===== config.mk =====
export PLATFORM = ihp-sg13g2
export DESIGN_NAME = mario_sprite_fetch
export DESIGN_NICKNAME = d
export VERILOG_FILES = /design/src/rtl/mario_pkg.sv /design/src/rtl/mario_anim_seq.sv /design/src/rtl/mario_sprite_fetch.sv
export SDC_FILE = /design/constraint.sdc
export NUM_CORES = 1
export LEC_CHECK = 0
export BUFFER_PORTS_ARGS = -buffer_cell sg13g2_buf_2
export CAP_MARGIN = 15
export CORE_ASPECT_RATIO = 0.9
export CORE_MARGIN = 25
export CORE_UTILIZATION = 55
export CTS_CLUSTER_SIZE = 7
export DETAILED_ROUTE_END_ITERATION = 10
export PLACE_DENSITY = 0.83
export SLEW_MARGIN = 30
export SYNTH_ARGS = -nofsm -noshare
export SYNTH_HDL_FRONTEND = slang
export SYNTH_SLANG_ARGS = --single-unit

===== constraint.sdc =====
create_clock -name Clk -period 2.35 [get_ports Clk]
set_input_delay 0.1175 -clock Clk [delete_from_list [all_inputs] [get_ports Clk]]
set_output_delay 0.1175 -clock Clk [all_outputs]
set_load 0.005 [all_outputs]

===== src/rtl/mario_pkg.sv =====
// Shared constants and animation state type for the Mario sprite fetch block.
package mario_pkg;

    // Sprite box edge length in pixels (sprite ROMs hold SPR_W*SPR_W words)
    localparam int SPR_W = 21;

    // Colour value that marks a transparent sprite pixel
    localparam logic [23:0] TRANSP_RGB = 24'h800080;

    // Walk animation states; the encoding doubles as the ROM select value
    typedef enum logic [1:0] {
        STAND  = 2'd0,
        WALK_1 = 2'd1,
        WALK_2 = 2'd2,
        WALK_3 = 2'd3
    } anim_state_t;

    // Walk cycle order: STAND enters the loop, WALK_3 wraps back to WALK_1
    function automatic anim_state_t next_walk(input anim_state_t s);
        case (s)
            STAND:   return WALK_1;
            WALK_1:  return WALK_2;
            WALK_2:  return WALK_3;
            default: return WALK_1;
        endcase
    endfunction

endpackage


===== src/rtl/mario_anim_seq.sv =====
// Walk-animation sequencer: divides vsync ticks by ANIM_DIV while walking and
// steps through the walk frames; any tick without walking returns to STAND.
module mario_anim_seq #(
    parameter int ANIM_DIV = 4
) (
    input  logic       Clk,
    input  logic       Reset_n,
    input  logic       vs_tick,
    input  logic       walking,
    output logic [1:0] anim_frame
);
    import mario_pkg::*;

    localparam int                DIV_W    = (ANIM_DIV > 1) ? $clog2(ANIM_DIV) : 1;
    localparam logic [DIV_W-1:0]  DIV_LAST = DIV_W'(ANIM_DIV - 1);

    anim_state_t      r_state;
    logic [DIV_W-1:0] r_div;

    // State and divider only move on a vsync tick; between ticks they hold
    always_ff @(posedge Clk or negedge Reset_n) begin
        if (!Reset_n) begin
            r_state <= STAND;
            r_div   <= '0;
        end else if (vs_tick) begin
            if (!walking) begin
                r_state <= STAND;
                r_div   <= '0;
            end else if (r_div == DIV_LAST) begin
                r_div   <= '0;
                r_state <= next_walk(r_state);
            end else begin
                r_div   <= r_div + 1'b1;
            end
        end
    end

    assign anim_frame = r_state;

endmodule


===== src/rtl/mario_sprite_fetch.sv =====
// Mario sprite fetch: 2-stage pixel pipeline from VGA coordinate to sprite
// colour, plus a vsync-driven walk animation that selects the ROM frame.
// Optional build macro MARIO_MIRROR_EN: when defined, facing_left=1 mirrors
// the sprite horizontally by addressing column SPR_W-1-col.
module mario_sprite_fetch #(
    parameter int          SPR_W      = mario_pkg::SPR_W,
    parameter int          ANIM_DIV   = 4,
    parameter logic [23:0] TRANSP_RGB = mario_pkg::TRANSP_RGB
) (
    input  logic        Clk,
    input  logic        Reset_n,
    input  logic        frame_clk,
    input  logic [9:0]  DrawX,
    input  logic [9:0]  DrawY,
    input  logic [9:0]  MarioX,
    input  logic [9:0]  MarioY,
    input  logic        walking,
    input  logic        facing_left,
    output logic [8:0]  rom_address,
    output logic [1:0]  anim_frame,
    input  logic [23:0] rom_color,
    output logic        pixel_on,
    output logic [23:0] pixel_rgb
);

    localparam logic signed [10:0] SPR_W_S = 11'(SPR_W);

    logic        r_fclk_s1;
    logic        r_fclk_s2;
    logic        r_fclk_s3;
    logic        w_vs_tick;
    logic [1:0]  w_anim_state;

    logic signed [10:0] w_col;
    logic signed [10:0] w_row;
    logic               w_in_box;
    logic [8:0]         w_col_eff;
    logic [8:0]         w_addr;

    logic        r_in_box_d1;
    logic [8:0]  r_rom_address;
    logic [1:0]  r_anim_frame;
    logic        r_pixel_on;
    logic [23:0] r_pixel_rgb;

    // Two-flop synchroniser on vsync plus a delay flop for rising-edge detect
    always_ff @(posedge Clk or negedge Reset_n) begin
        if (!Reset_n) begin
            r_fclk_s1 <= 1'b0;
            r_fclk_s2 <= 1'b0;
            r_fclk_s3 <= 1'b0;
        end else begin
            r_fclk_s1 <= frame_clk;
            r_fclk_s2 <= r_fclk_s1;
            r_fclk_s3 <= r_fclk_s2;
        end
    end

    assign w_vs_tick = r_fclk_s2 & ~r_fclk_s3;

    mario_anim_seq #(
        .ANIM_DIV (ANIM_DIV)
    ) u_anim_seq (
        .Clk        (Clk),
        .Reset_n    (Reset_n),
        .vs_tick    (w_vs_tick),
        .walking    (walking),
        .anim_frame (w_anim_state)
    );

    // Stage 1 inputs: signed offsets inside the sprite box; negative means outside
    assign w_col    = $signed({1'b0, DrawX}) - $signed({1'b0, MarioX});
    assign w_row    = $signed({1'b0, DrawY}) - $signed({1'b0, MarioY});
    assign w_in_box = !w_col[10] && (w_col < SPR_W_S) && !w_row[10] && (w_row < SPR_W_S);

`ifdef MARIO_MIRROR_EN
    assign w_col_eff = facing_left ? (9'(SPR_W - 1) - w_col[8:0]) : w_col[8:0];
`else
    logic w_unused_facing;
    assign w_unused_facing = facing_left;
    assign w_col_eff       = w_col[8:0];
`endif

    // Only meaningful when in box, where row and col both fit in 5 bits
    assign w_addr = w_row[8:0] * 9'(SPR_W) + w_col_eff;

    // Stage 1: ROM address and frame select registered together so a pixel
    // never combines an address with a frame from a different cycle
    always_ff @(posedge Clk or negedge Reset_n) begin
        if (!Reset_n) begin
            r_in_box_d1   <= 1'b0;
            r_rom_address <= '0;
            r_anim_frame  <= '0;
        end else begin
            r_in_box_d1   <= w_in_box;
            r_rom_address <= w_in_box ? w_addr : 9'd0;
            r_anim_frame  <= w_anim_state;
        end
    end

    // Stage 2: transparency key and colour output
    always_ff @(posedge Clk or negedge Reset_n) begin
        if (!Reset_n) begin
            r_pixel_on  <= 1'b0;
            r_pixel_rgb <= '0;
        end else begin
            r_pixel_on  <= r_in_box_d1 && (rom_color != TRANSP_RGB);
            r_pixel_rgb <= (r_in_box_d1 && (rom_color != TRANSP_RGB)) ? rom_color : 24'd0;
        end
    end

    assign rom_address = r_rom_address;
    assign anim_frame  = r_anim_frame;
    assign pixel_on    = r_pixel_on;
    assign pixel_rgb   = r_pixel_rgb;

endmodule


==> results.yml, run 1 <==
die:
  rows: 26
  tap_cells: 0
  io_pins: 105
  die_area_sq_um: 24500
  initial_utilization_pct: 56.8
  die_w_um: 162
  core_sq_um: 11000
  die_h_um: 151
worst_setup_path:
  cp-end-kind: "flip-flop"
  crit_path_max_incr_delay_ns: 0.25
  crit_chain: "buf_2, nand2b_2, a221oi_1, nor4_2, nor3_2, mux2_2, nor4_2, xnor2_1, xnor2_1, xor2_1, a21oi_2, xor2_1, xnor2_1, nor2_2"
  critical_path_buf_inv_count: 1
  reg2reg_depth: 4
  cp.depth: 14
  worstSetupPathType: "primary input to flip-flop"
  cp_data_arrival_time_ns: 2.23
  critPathRequiredTime_ns: 2.46
  crit_path_frequent_cell: "xnor2_1"
  start_kind: "primary input"
  crit_fanout: 5
  slowest_stage: "mux2_2"
  crit_family: "XOR/XNOR gates"
global_routing:
  grt_pass1_vias: 3190
  grt_use_total_pct: 6.99
  grt_remaining_overflow: 0
  grt_max_degree: 9
  antenna_found_initial: 0
  grt_pass1_wl_um: 19500
layout:
  final_util_pct: 66.2
  final_area_sq_um: 7280
  mostFrequentLayoutCells: "buf_2 (103), xnor2_1 (48), dfrbpq_1 (44)"
  n_antenna_cell: 0
  final_common_cell: "buf_2"
  drive_above_1_share_pct: 23.1
  fin_nets: 626
  areaGrowthSynthToFinish_pct: 16.5
place:
  gp_congestion: 0.577
  dpl-instance-area_sq_um: 7110
  io_buffers: 103
  dp_hpwl_um: 10900
power:
  power.density_nw_per_um2: 290
  ir_worst_vdd_uv: 3980
  total_power_mw: 2.11
  p_leak_nw: 270
timing:
  tightest_slew_ns: 0.285
  tns_ns: 0
  max-slew-margin-rel_pct: 88.6
  timing.fmax_mhz: 471
  hold_viol: 0
  fin_crit_sh_pct: 90.4
  setup_viol: 0
  drv_fanout: 0
  min_period_ns: 2.12
  whs_ns: 0.0430
  maxSlewViolCount: 0
  grt_setup_unrepaired: "no"
  fin_worst_skew_ns: 0.00310
synthesis:
  syn_inst: 442
  synth_comb_area_leader: "simple AND/OR/NAND/NOR gates"
  ys_ff_latch: 44
  synth_xor_area_share_pct: 14.4
  synth-seq-area-share_pct: 34.5
  syn-cell-area_sq_um: 6240
  syn_nets: 511
  synth_mux_area_share_pct: 1.19
  dominantRegCellSynth: "dfrbpq_1"
  synth_compound_area_share_pct: 13.4
  synth.avg_cell_area_sq_um: 14.1
  yosys_warnings: 1
  yosys.area_share.simple_pct: 30.7
  synthDistinctLibCells: 37
clocking:
  cts_hold_buf: 1
  cts_setup_buffers: 0
  clock_path_buffers: 2
  root_buffer: "buf_4"
  clkLatencyLatePin_ns: 0.22
  cts_resized: 0
  ctsHtreeMaxLevel: 3
  cts_buffers: 9
  clkTransAtPathRegs_ns: 0.04
  cts_tree: "done"
  cts_sinks: 44
drt:
  via_count: 3240
  totalWireLength_um: 12600
  drc: 0
  drt-initial-drc-count: 173
  routedWlPerCell_um: 22.5
  drt_first_pass_iters: 4
  antenna_left: 0
  routed_via_density: 5.80
min_path:
  hold_class: "primary input to flip-flop"
  holdPathStages: 2
flow_run:
  drv_cap: 0
run_status:
  status: "finished, final reports clean"
[synth_stat cells, drive strengths merged (12+ instances only)]
master	number	area share [%]
o21ai	27	3.9
nor3	12	1.9
xnor2	48	11
nand2	34	4.0
nand3	16	2.3
xor2	14	3.3
a21oi	32	5.0
buf	21	3.6
dfrbpq	44	35
nor2b	24	3.6
inv	25	2.2
nand2b	25	3.7
and2	29	4.2
nor2	30	3.6
nor4	15	3.3
[final timing paths]
kind,startpoint,end,slack (ns)
setup reg to reg,r_in_box_d1,pixel_rgb[9],1.50
hold / removal,rom_color[18],pixel_rgb[18],0.04
max in group asynchronous,Reset_n,pixel_rgb[20],1.52
hold reg to reg,r_fclk_s1,r_fclk_s2,0.20
min in group asynchronous,Reset_n,pixel_rgb[10],0.10
setup / recovery,DrawX[0],rom_address[7],0.23
[metrics by stage]
step / std cells / worst slack, ns
4_1_cts: 559 / 0.224
2_1_floorplan: 442 / 0.339
3_5_place_dp: 545 / -0.0109
5_1_grt: 559 / 0.0297
3_3_place_gp: 545 / 0.114
6_report: 559 / 0.227
[worst reg2reg max path, stage delays in order (launching register included)]
cell and delay, ns:
dfrbpq_1 0.19, and2_1 0.10, buf_1 0.14, buf_1 0.18, and2_1 0.13
[layer usage]
| layer | track usage (%) | wire length, um | vias to the layer above |
|---|---|---|---|
| Metal1 | - | - | 1758 |
| Metal4 | 0 | 242 | 0 |
| Metal2 | 17.6 | 6460 | 1428 |
| Metal3 | 11.2 | 5870 | 54 |
| Metal5 | 0 | 0 | - |
[cell type report]
type / count / area, sq um
clock buffers: 9 / 131
clock inverters: 4 / 21.8
fillers: 581 / 3720
inverters: 25 / 136
multi-input cells: 352 / 3730
flip-flops and latches: 44 / 2160
repair buffers: 125 / 1100
[state kept, by name (all words and copies together), names as in the netlist, 2 cells and up]
register / count
rom_address: 9
anim_frame: 2
pixel_rgb: 24
u_anim_seq.anim_frame: 2
u_anim_seq.r_div: 2
[logic make-up (layout without fill, tap and decap cells)]
logic type	count (synthesis)	in the layout
simple gates	205	205
compound gates	81	81
xor+xnor	62	62
buf+inv	46	163
flops	44	44
mux	4	4
[report_power, final]
part	internal (mW)	switching, mW
Combinational	0.360	0.424
Sequential	1.03	0.00648
Clock	0.145	0.149
Total	1.53	0.580
(Power assumes the default switching activity.)
==> run 2: changes to the inputs <==
--- a/config.mk
+++ b/config.mk
@@ -12,6 +12,7 @@
 export CORE_UTILIZATION = 55
 export CTS_CLUSTER_SIZE = 7
 export DETAILED_ROUTE_END_ITERATION = 10
+export MAX_ROUTING_LAYER = Metal4
 export PLACE_DENSITY = 0.83
 export SLEW_MARGIN = 30
 export SYNTH_ARGS = -nofsm -noshare
==> run 2 against run 1 <==
  * Clock power about the same
  * Total power about the same
  * Utilization stayed put
  * Cell area stayed put
  * Global-route usage grew 2.7 points
  * Largest cell class unchanged
  * Critical path type unchanged
==> results.yml, run 2 (synthesis gave the netlist of run 1 again) <==
worst_setup_path:
  critPathRequiredTime_ns: 2.46
  critical_path_buf_inv_count: 1
  r2r_slack_ns: 1.50
  reg2reg_depth: 4
  start_kind: "primary input"
  crit_path_frequent_cell: "xnor2_1"
  cp-end-kind: "flip-flop"
  crit_family: "XOR/XNOR gates"
  slowest_stage: "mux2_2"
  crit_path_max_incr_delay_ns: 0.25
  crit_fanout: 5
  cp_data_arrival_time_ns: 2.22
  worstSetupPathType: "primary input to flip-flop"
  crit_chain: "buf_2, nand2b_2, a221oi_1, nor4_2, nor3_2, mux2_2, nor4_2, xnor2_1, xnor2_1, xor2_1, a21oi_2, xor2_1, xnor2_1, nor2_2"
  reg2reg_from: "r_in_box_d1"
  reg2reg_to: "pixel_rgb[9]"
drt:
  routedWlPerCell_um: 22.5
  totalWireLength_um: 12600
  antenna_left: 0
  via_count: 3252
  drt-initial-drc-count: 191
  routed_via_density: 5.82
  drc: 0
  drt_first_pass_iters: 4
power:
  comb_power_share_pct: 37.1
  swShare_pct: 27.5
  p_switching_mw: 0.581
  ir_worst_vdd_uv: 3990
  intPower_mw: 1.53
  clkPwrFrac_pct: 14.0
  p_leak_nw: 270
  power.density_nw_per_um2: 290
  pwr-share-seq_pct: 48.9
timing:
  whs_ns: 0.0418
  tightest_slew_ns: 0.285
  grt_setup_unrepaired: "no"
  setup_viol: 0
  fin_worst_skew_ns: 0.00273
  min_period_ns: 2.11
  hold_viol: 0
  drv_fanout: 0
  max-slew-margin-rel_pct: 88.6
  timing.fmax_mhz: 473
  maxSlewViolCount: 0
  fin_crit_sh_pct: 89.9
clocking:
  cts_sinks: 44
  ctsHtreeMaxLevel: 3
  clkLatencyLatePin_ns: 0.22
  root_buffer: "buf_4"
  clock_path_buffers: 2
  clkTransAtPathRegs_ns: 0.04
  cts_buffers: 9
  cts_tree: "done"
  cts_setup_buffers: 0
global_routing:
  grt_max_degree: 9
  grt_pass1_wl_um: 19600
  antenna_found_initial: 0
  grt_remaining_overflow: 0
  grt_use_total_pct: 9.73
  grt_pass1_vias: 3205
run_status:
  status: "finished, final reports clean"
die:
  io_pins: 105
  tap_cells: 0
  die_w_um: 162
  die_area_sq_um: 24500
  die_h_um: 151
  initial_utilization_pct: 56.8
  core_sq_um: 11000
  rows: 26
min_path:
  holdPathStages: 2
  worstHoldStart: "rom_color[18]"
  hold_path_end: "pixel_rgb[18]"
  hold_class: "primary input to flip-flop"
place:
  gp_congestion: 0.721
  dp_hpwl_um: 10900
  placed_cells: 545
  io_buffers: 103
layout:
  final_common_cell: "buf_2"
  areaGrowthSynthToFinish_pct: 16.5
  mostFrequentLayoutCells: "buf_2 (103), xnor2_1 (48), dfrbpq_1 (44)"
  fin_nets: 626
  n_antenna_cell: 0
  largest_reg_flops: 24
  drive_above_1_share_pct: 23.1
  final_cells: 559
  fill_cells: 581
flow_run:
  drv_cap: 0
-- run 2: cell counts in the layout (fill, tap and decap cells not counted) --
Identical to the previous run, type by type.
-- run 2: worst reg2reg max path: stages (launching register included) --
cell and delay (ns):
dfrbpq_1 0.19, and2_1 0.10, buf_1 0.14, buf_1 0.18
and2_1 0.13
-- run 2: final cells by class --
cell class | instances | area [sq um] | share of cell area, %
multi-input combinational | 352 | 3730 | 51.2
inverter | 25 | 136 | 1.87
clock inverter | 4 | 21.8 | 0.299
timing repair buffer | 125 | 1100 | 15.2
clock buffer | 9 | 131 | 1.80
sequential | 44 | 2160 | 29.6
-- run 2: how the worst max path moves through the flow --
stage                     end  slack [ns]  cells past startpoint  startpoint
5_1_grt        rom_address[7]        0.03                     14    DrawX[0]
3_5_place_dp   rom_address[7]       -0.01                     14    DrawX[0]
3_3_place_gp   rom_address[7]        0.11                     14    DrawX[0]
4_1_cts        rom_address[7]        0.22                     14    DrawX[0]
6_report       rom_address[7]        0.24                     14    DrawX[0]
2_1_floorplan  rom_address[7]        0.34                     13    DrawX[0]
-- run 2: power groups by stage --
| stage | combinational [mW] | sequential, mW | clock (mW) |
|---|---|---|---|
| 2_1_floorplan | 0.635 | 1.05 | 0 |
| 3_3_place_gp | 0.753 | 1.05 | 0 |
| 3_5_place_dp | 0.780 | 1.05 | 0 |
| 4_1_cts | 0.784 | 1.03 | 0.303 |
| 5_1_grt | 0.868 | 1.03 | 0.330 |
| 6_report | 0.785 | 1.03 | 0.295 |
-- run 2: through the flow --
stage / setup WS [ns] / TNS, ns / cell area, sq um / utilization [%] / total power, mW
2_1_floorplan: 0.339 / 0 / 6240 / - / 1.68
3_3_place_gp: 0.114 / 0 / 7110 / 64.7 / 1.80
3_5_place_dp: -0.0109 / -0.0109 / 7110 / 64.7 / 1.83
4_1_cts: 0.224 / 0 / 7280 / 66.2 / 2.12
5_1_grt: 0.0276 / 0 / 7280 / 66.2 / 2.23
6_report: 0.237 / 0 / 7280 / 66.2 / 2.11
-- run 2: routing by layer --
metal	vias up	GRT usage [%]	routed length [um]	part of all wire, %
Metal5	-	-	0	0
Metal4	0	0	291	2.3
Metal3	67	11.1	5850	46
Metal2	1430	17.7	6460	51
Metal1	1755	-	-	-
-- run 2: timing repair --
| action | 4_1_cts | 5_1_grt |
|---|---|---|
| hold buffers | 1 | 0 |
| endpoints found under the setup margin | 0 | 0 |
| gates resized for setup | 0 | 0 |
| endpoints found under the hold margin | 1 | 0 |
==> run 3: changes to the inputs <==
--- a/config.mk
+++ b/config.mk
@@ -5,15 +5,16 @@
 export SDC_FILE = /design/constraint.sdc
 export NUM_CORES = 1
 export LEC_CHECK = 0
+export ABC_AREA = 1
 export BUFFER_PORTS_ARGS = -buffer_cell sg13g2_buf_2
 export CAP_MARGIN = 15
 export CORE_ASPECT_RATIO = 0.9
 export CORE_MARGIN = 25
-export CORE_UTILIZATION = 55
+export CORE_UTILIZATION = 53
 export CTS_CLUSTER_SIZE = 7
 export DETAILED_ROUTE_END_ITERATION = 10
 export MAX_ROUTING_LAYER = Metal4
-export PLACE_DENSITY = 0.83
+export PLACE_DENSITY = 0.82
 export SLEW_MARGIN = 30
 export SYNTH_ARGS = -nofsm -noshare
 export SYNTH_HDL_FRONTEND = slang
==> run 3 against run 2 <==
  * Area after synthesis shrank 13%
  * Utilization shrank 0.38 points
  * Combinational power shrank 4.1%
  * Final cell count shrank 2.3%
==> results.yml, run 3 <==
synthesis:
  syn_inst: 422
  yosys.area_share.simple_pct: 38.4
  synth_common_cells: "nand2_1 (91), inv_1 (54), dfrbpq_1 (44)"
  syn-cell-area_sq_um: 5440
  syn_nets: 491
  yosysTopAreaCellShare_pct: 39.6
  synth_mux_area_share_pct: 0
  synth.avg_cell_area_sq_um: 12.9
  ys_ff_latch: 44
  synth-seq-area-share_pct: 39.6
  synth_compound_area_share_pct: 5.60
  yosys.cell_count.top_type: "nand2_1"
  synthDistinctLibCells: 23
  yosysTopAreaCell: "dfrbpq_1"
  synth_comb_area_leader: "simple AND/OR/NAND/NOR gates"
  dominantRegCellSynth: "dfrbpq_1"
  yosys_warnings: 1
  synth_area_leaders: "dfrbpq_1 (40%), nand2_1 (12%), xnor2_1 (6.9%)"
  synth_xor_area_share_pct: 10.4
power:
  p_leak_nw: 250
  power.density_nw_per_um2: 317
  total_power_mw: 2.09
  ir_worst_vdd_uv: 9300
layout:
  largest_reg_flops: 24
  mostFrequentLayoutCells: "buf_2 (103), nand2_1 (91), inv_1 (58)"
  areaGrowthSynthToFinish_pct: 21.2
  final_common_cell: "buf_2"
  fin_nets: 613
  drive_above_1_share_pct: 24.7
  n_antenna_cell: 0
  final_util_pct: 65.8
  final_cells: 546
die:
  initial_utilization_pct: 54.3
  die_area_sq_um: 22900
  io_pins: 105
  die_h_um: 146
  die_w_um: 157
  rows: 25
  tap_cells: 0
  core_sq_um: 10000
worst_setup_path:
  reg2reg_depth: 8
  crit_fanout: 7
  cp_data_arrival_time_ns: 2.01
  crit_chain: "buf_2, inv_4, nor2_2, o21ai_1, nand2_2, nand2_2, nand2_2, nand2_2, xnor2_1, xnor2_1, xnor2_1, nand2b_1, nand3_1, nand3_1, nand3_1, a21oi_2, inv_2, nand2_2, nand2_2, nor2_2"
  critPathRequiredTime_ns: 2.46
  start_kind: "primary input"
  r2r_slack_ns: 1.28
  worstSetupPathType: "primary input to flip-flop"
  slowest_stage: "xnor2_1"
  cp-end-kind: "flip-flop"
  crit_path_frequent_cell: "nand2_2"
  crit_path_max_incr_delay_ns: 0.29
place:
  io_buffers: 103
  gp_congestion: 0.721
  dp_hpwl_um: 9520
  placed_cells: 532
  place_ws_ns: 0.218
timing:
  maxSlewViolCount: 0
  timing.fmax_mhz: 525
  max-slew-margin-rel_pct: 85.9
  setup_slack_ns: 0.446
  tns_ns: 0
  tightest_slew_ns: 0.354
  setup_viol: 0
  fin_worst_skew_ns: 0.00514
  fin_crit_sh_pct: 81.0
  hold_viol: 0
  min_period_ns: 1.90
  grt_setup_unrepaired: "no"
  drv_fanout: 0
drt:
  drc: 0
  totalWireLength_um: 11000
  via_count: 2872
  routed_via_density: 5.26
  routedWlPerCell_um: 20.2
  antenna_left: 0
  drt-initial-drc-count: 143
  drt_first_pass_iters: 4
global_routing:
  grt_remaining_overflow: 0
  grt_use_total_pct: 8.89
  grt_pass1_wl_um: 17000
  antenna_found_initial: 0
  grt_max_degree: 9
  grt_pass1_vias: 2936
clocking:
  clock_path_buffers: 2
  ctsHtreeMaxLevel: 3
  clkLatencyLatePin_ns: 0.23
  cts_tree: "done"
  root_buffer: "buf_4"
  cts_setup_buffers: 0
  cts_resized: 0
  clkTransAtPathRegs_ns: 0.05
  cts_sinks: 44
  cts_buffers: 9
min_path:
  holdPathStages: 3
  hold_class: "primary input to flip-flop"
run_status:
  status: "finished, final reports clean"
flow_run:
  drv_cap: 0
[run 3: cell types whose count changed after synthesis, sizes merged, moves of 8 or more]
cell / previous run / this run
a21oi: 32 / 19
and2: 29 / 4
buf: 21 / 1
inv: 25 / 57
nand2: 34 / 101
nand3: 16 / 38
nor2: 30 / 41
nor4: 15 / 7
o21ai: 27 / 10
xnor2: 48 / 26
[run 3: timing repair]
| action | 4_1_cts | 5_1_grt |
|---|---|---|
| hold endpoints to repair | 1 | 0 |
| hold buffers | 1 | 0 |
| endpoints found under the setup margin | 0 | 0 |
[run 3: layout make-up]
cell class / instances / area, sq um
Clock buffer: 9 / 131
Clock inverter: 4 / 21.8
Fill cell: 537 / 3430
Multi-Input combinational cell: 320 / 2960
Sequential cell: 44 / 2160
Timing Repair Buffer: 112 / 1010
Inverter: 57 / 319
[run 3: stage by stage]
stage                     hold slack [ns]  instance area [sq um]
after floorplan                     0.150                   5440
after global placement              0.188                   6430
after detailed placement            0.190                   6430
after CTS                          0.0374                   6600
after global routing               0.0278                   6600
final                              0.0425                   6600
[run 3: kinds of logic after synthesis]
kind of cell,after synthesis
simple gates,250
flops,44
xor+xnor,39
compound gates,31
buf+inv,58
[run 3: per-layer routing]
layer	vias up	wire [um]	share of wire [%]	GRT usage [%]
Metal4	0	82	0.74	0
Metal3	35	4970	45	10.4
Metal1	1599	-	-	-
Metal5	-	0	0	-
Metal2	1238	5960	54	15.9
[run 3: worst max-delay path, delay by kind of cell]
kind	cells	cell delay, ns
simple gates	12	0.83
buf+inv	3	0.13
compound gates	2	0.25
xor+xnor	3	0.66
[run 3: worst paths after layout]
kind	from	end
worst max register to register	r_fclk_s2	u_anim_seq.anim_frame[1]
worst min register to register	r_fclk_s1	r_fclk_s2
min in group asynchronous	Reset_n	r_fclk_s3
worst max-delay path	MarioY[0]	rom_address[7]
worst min-delay path	rom_color[11]	pixel_rgb[11]
max in group asynchronous	Reset_n	pixel_rgb[10]
[run 3: power breakdown]
| group | switching, mW | internal [mW] | total (mW) |
|---|---|---|---|
| Combinational | 0.434 | 0.318 | 0.753 |
| Clock | 0.159 | 0.146 | 0.305 |
| Sequential | 0.00425 | 1.03 | 1.03 |
| Total | 0.597 | 1.49 | 2.09 |
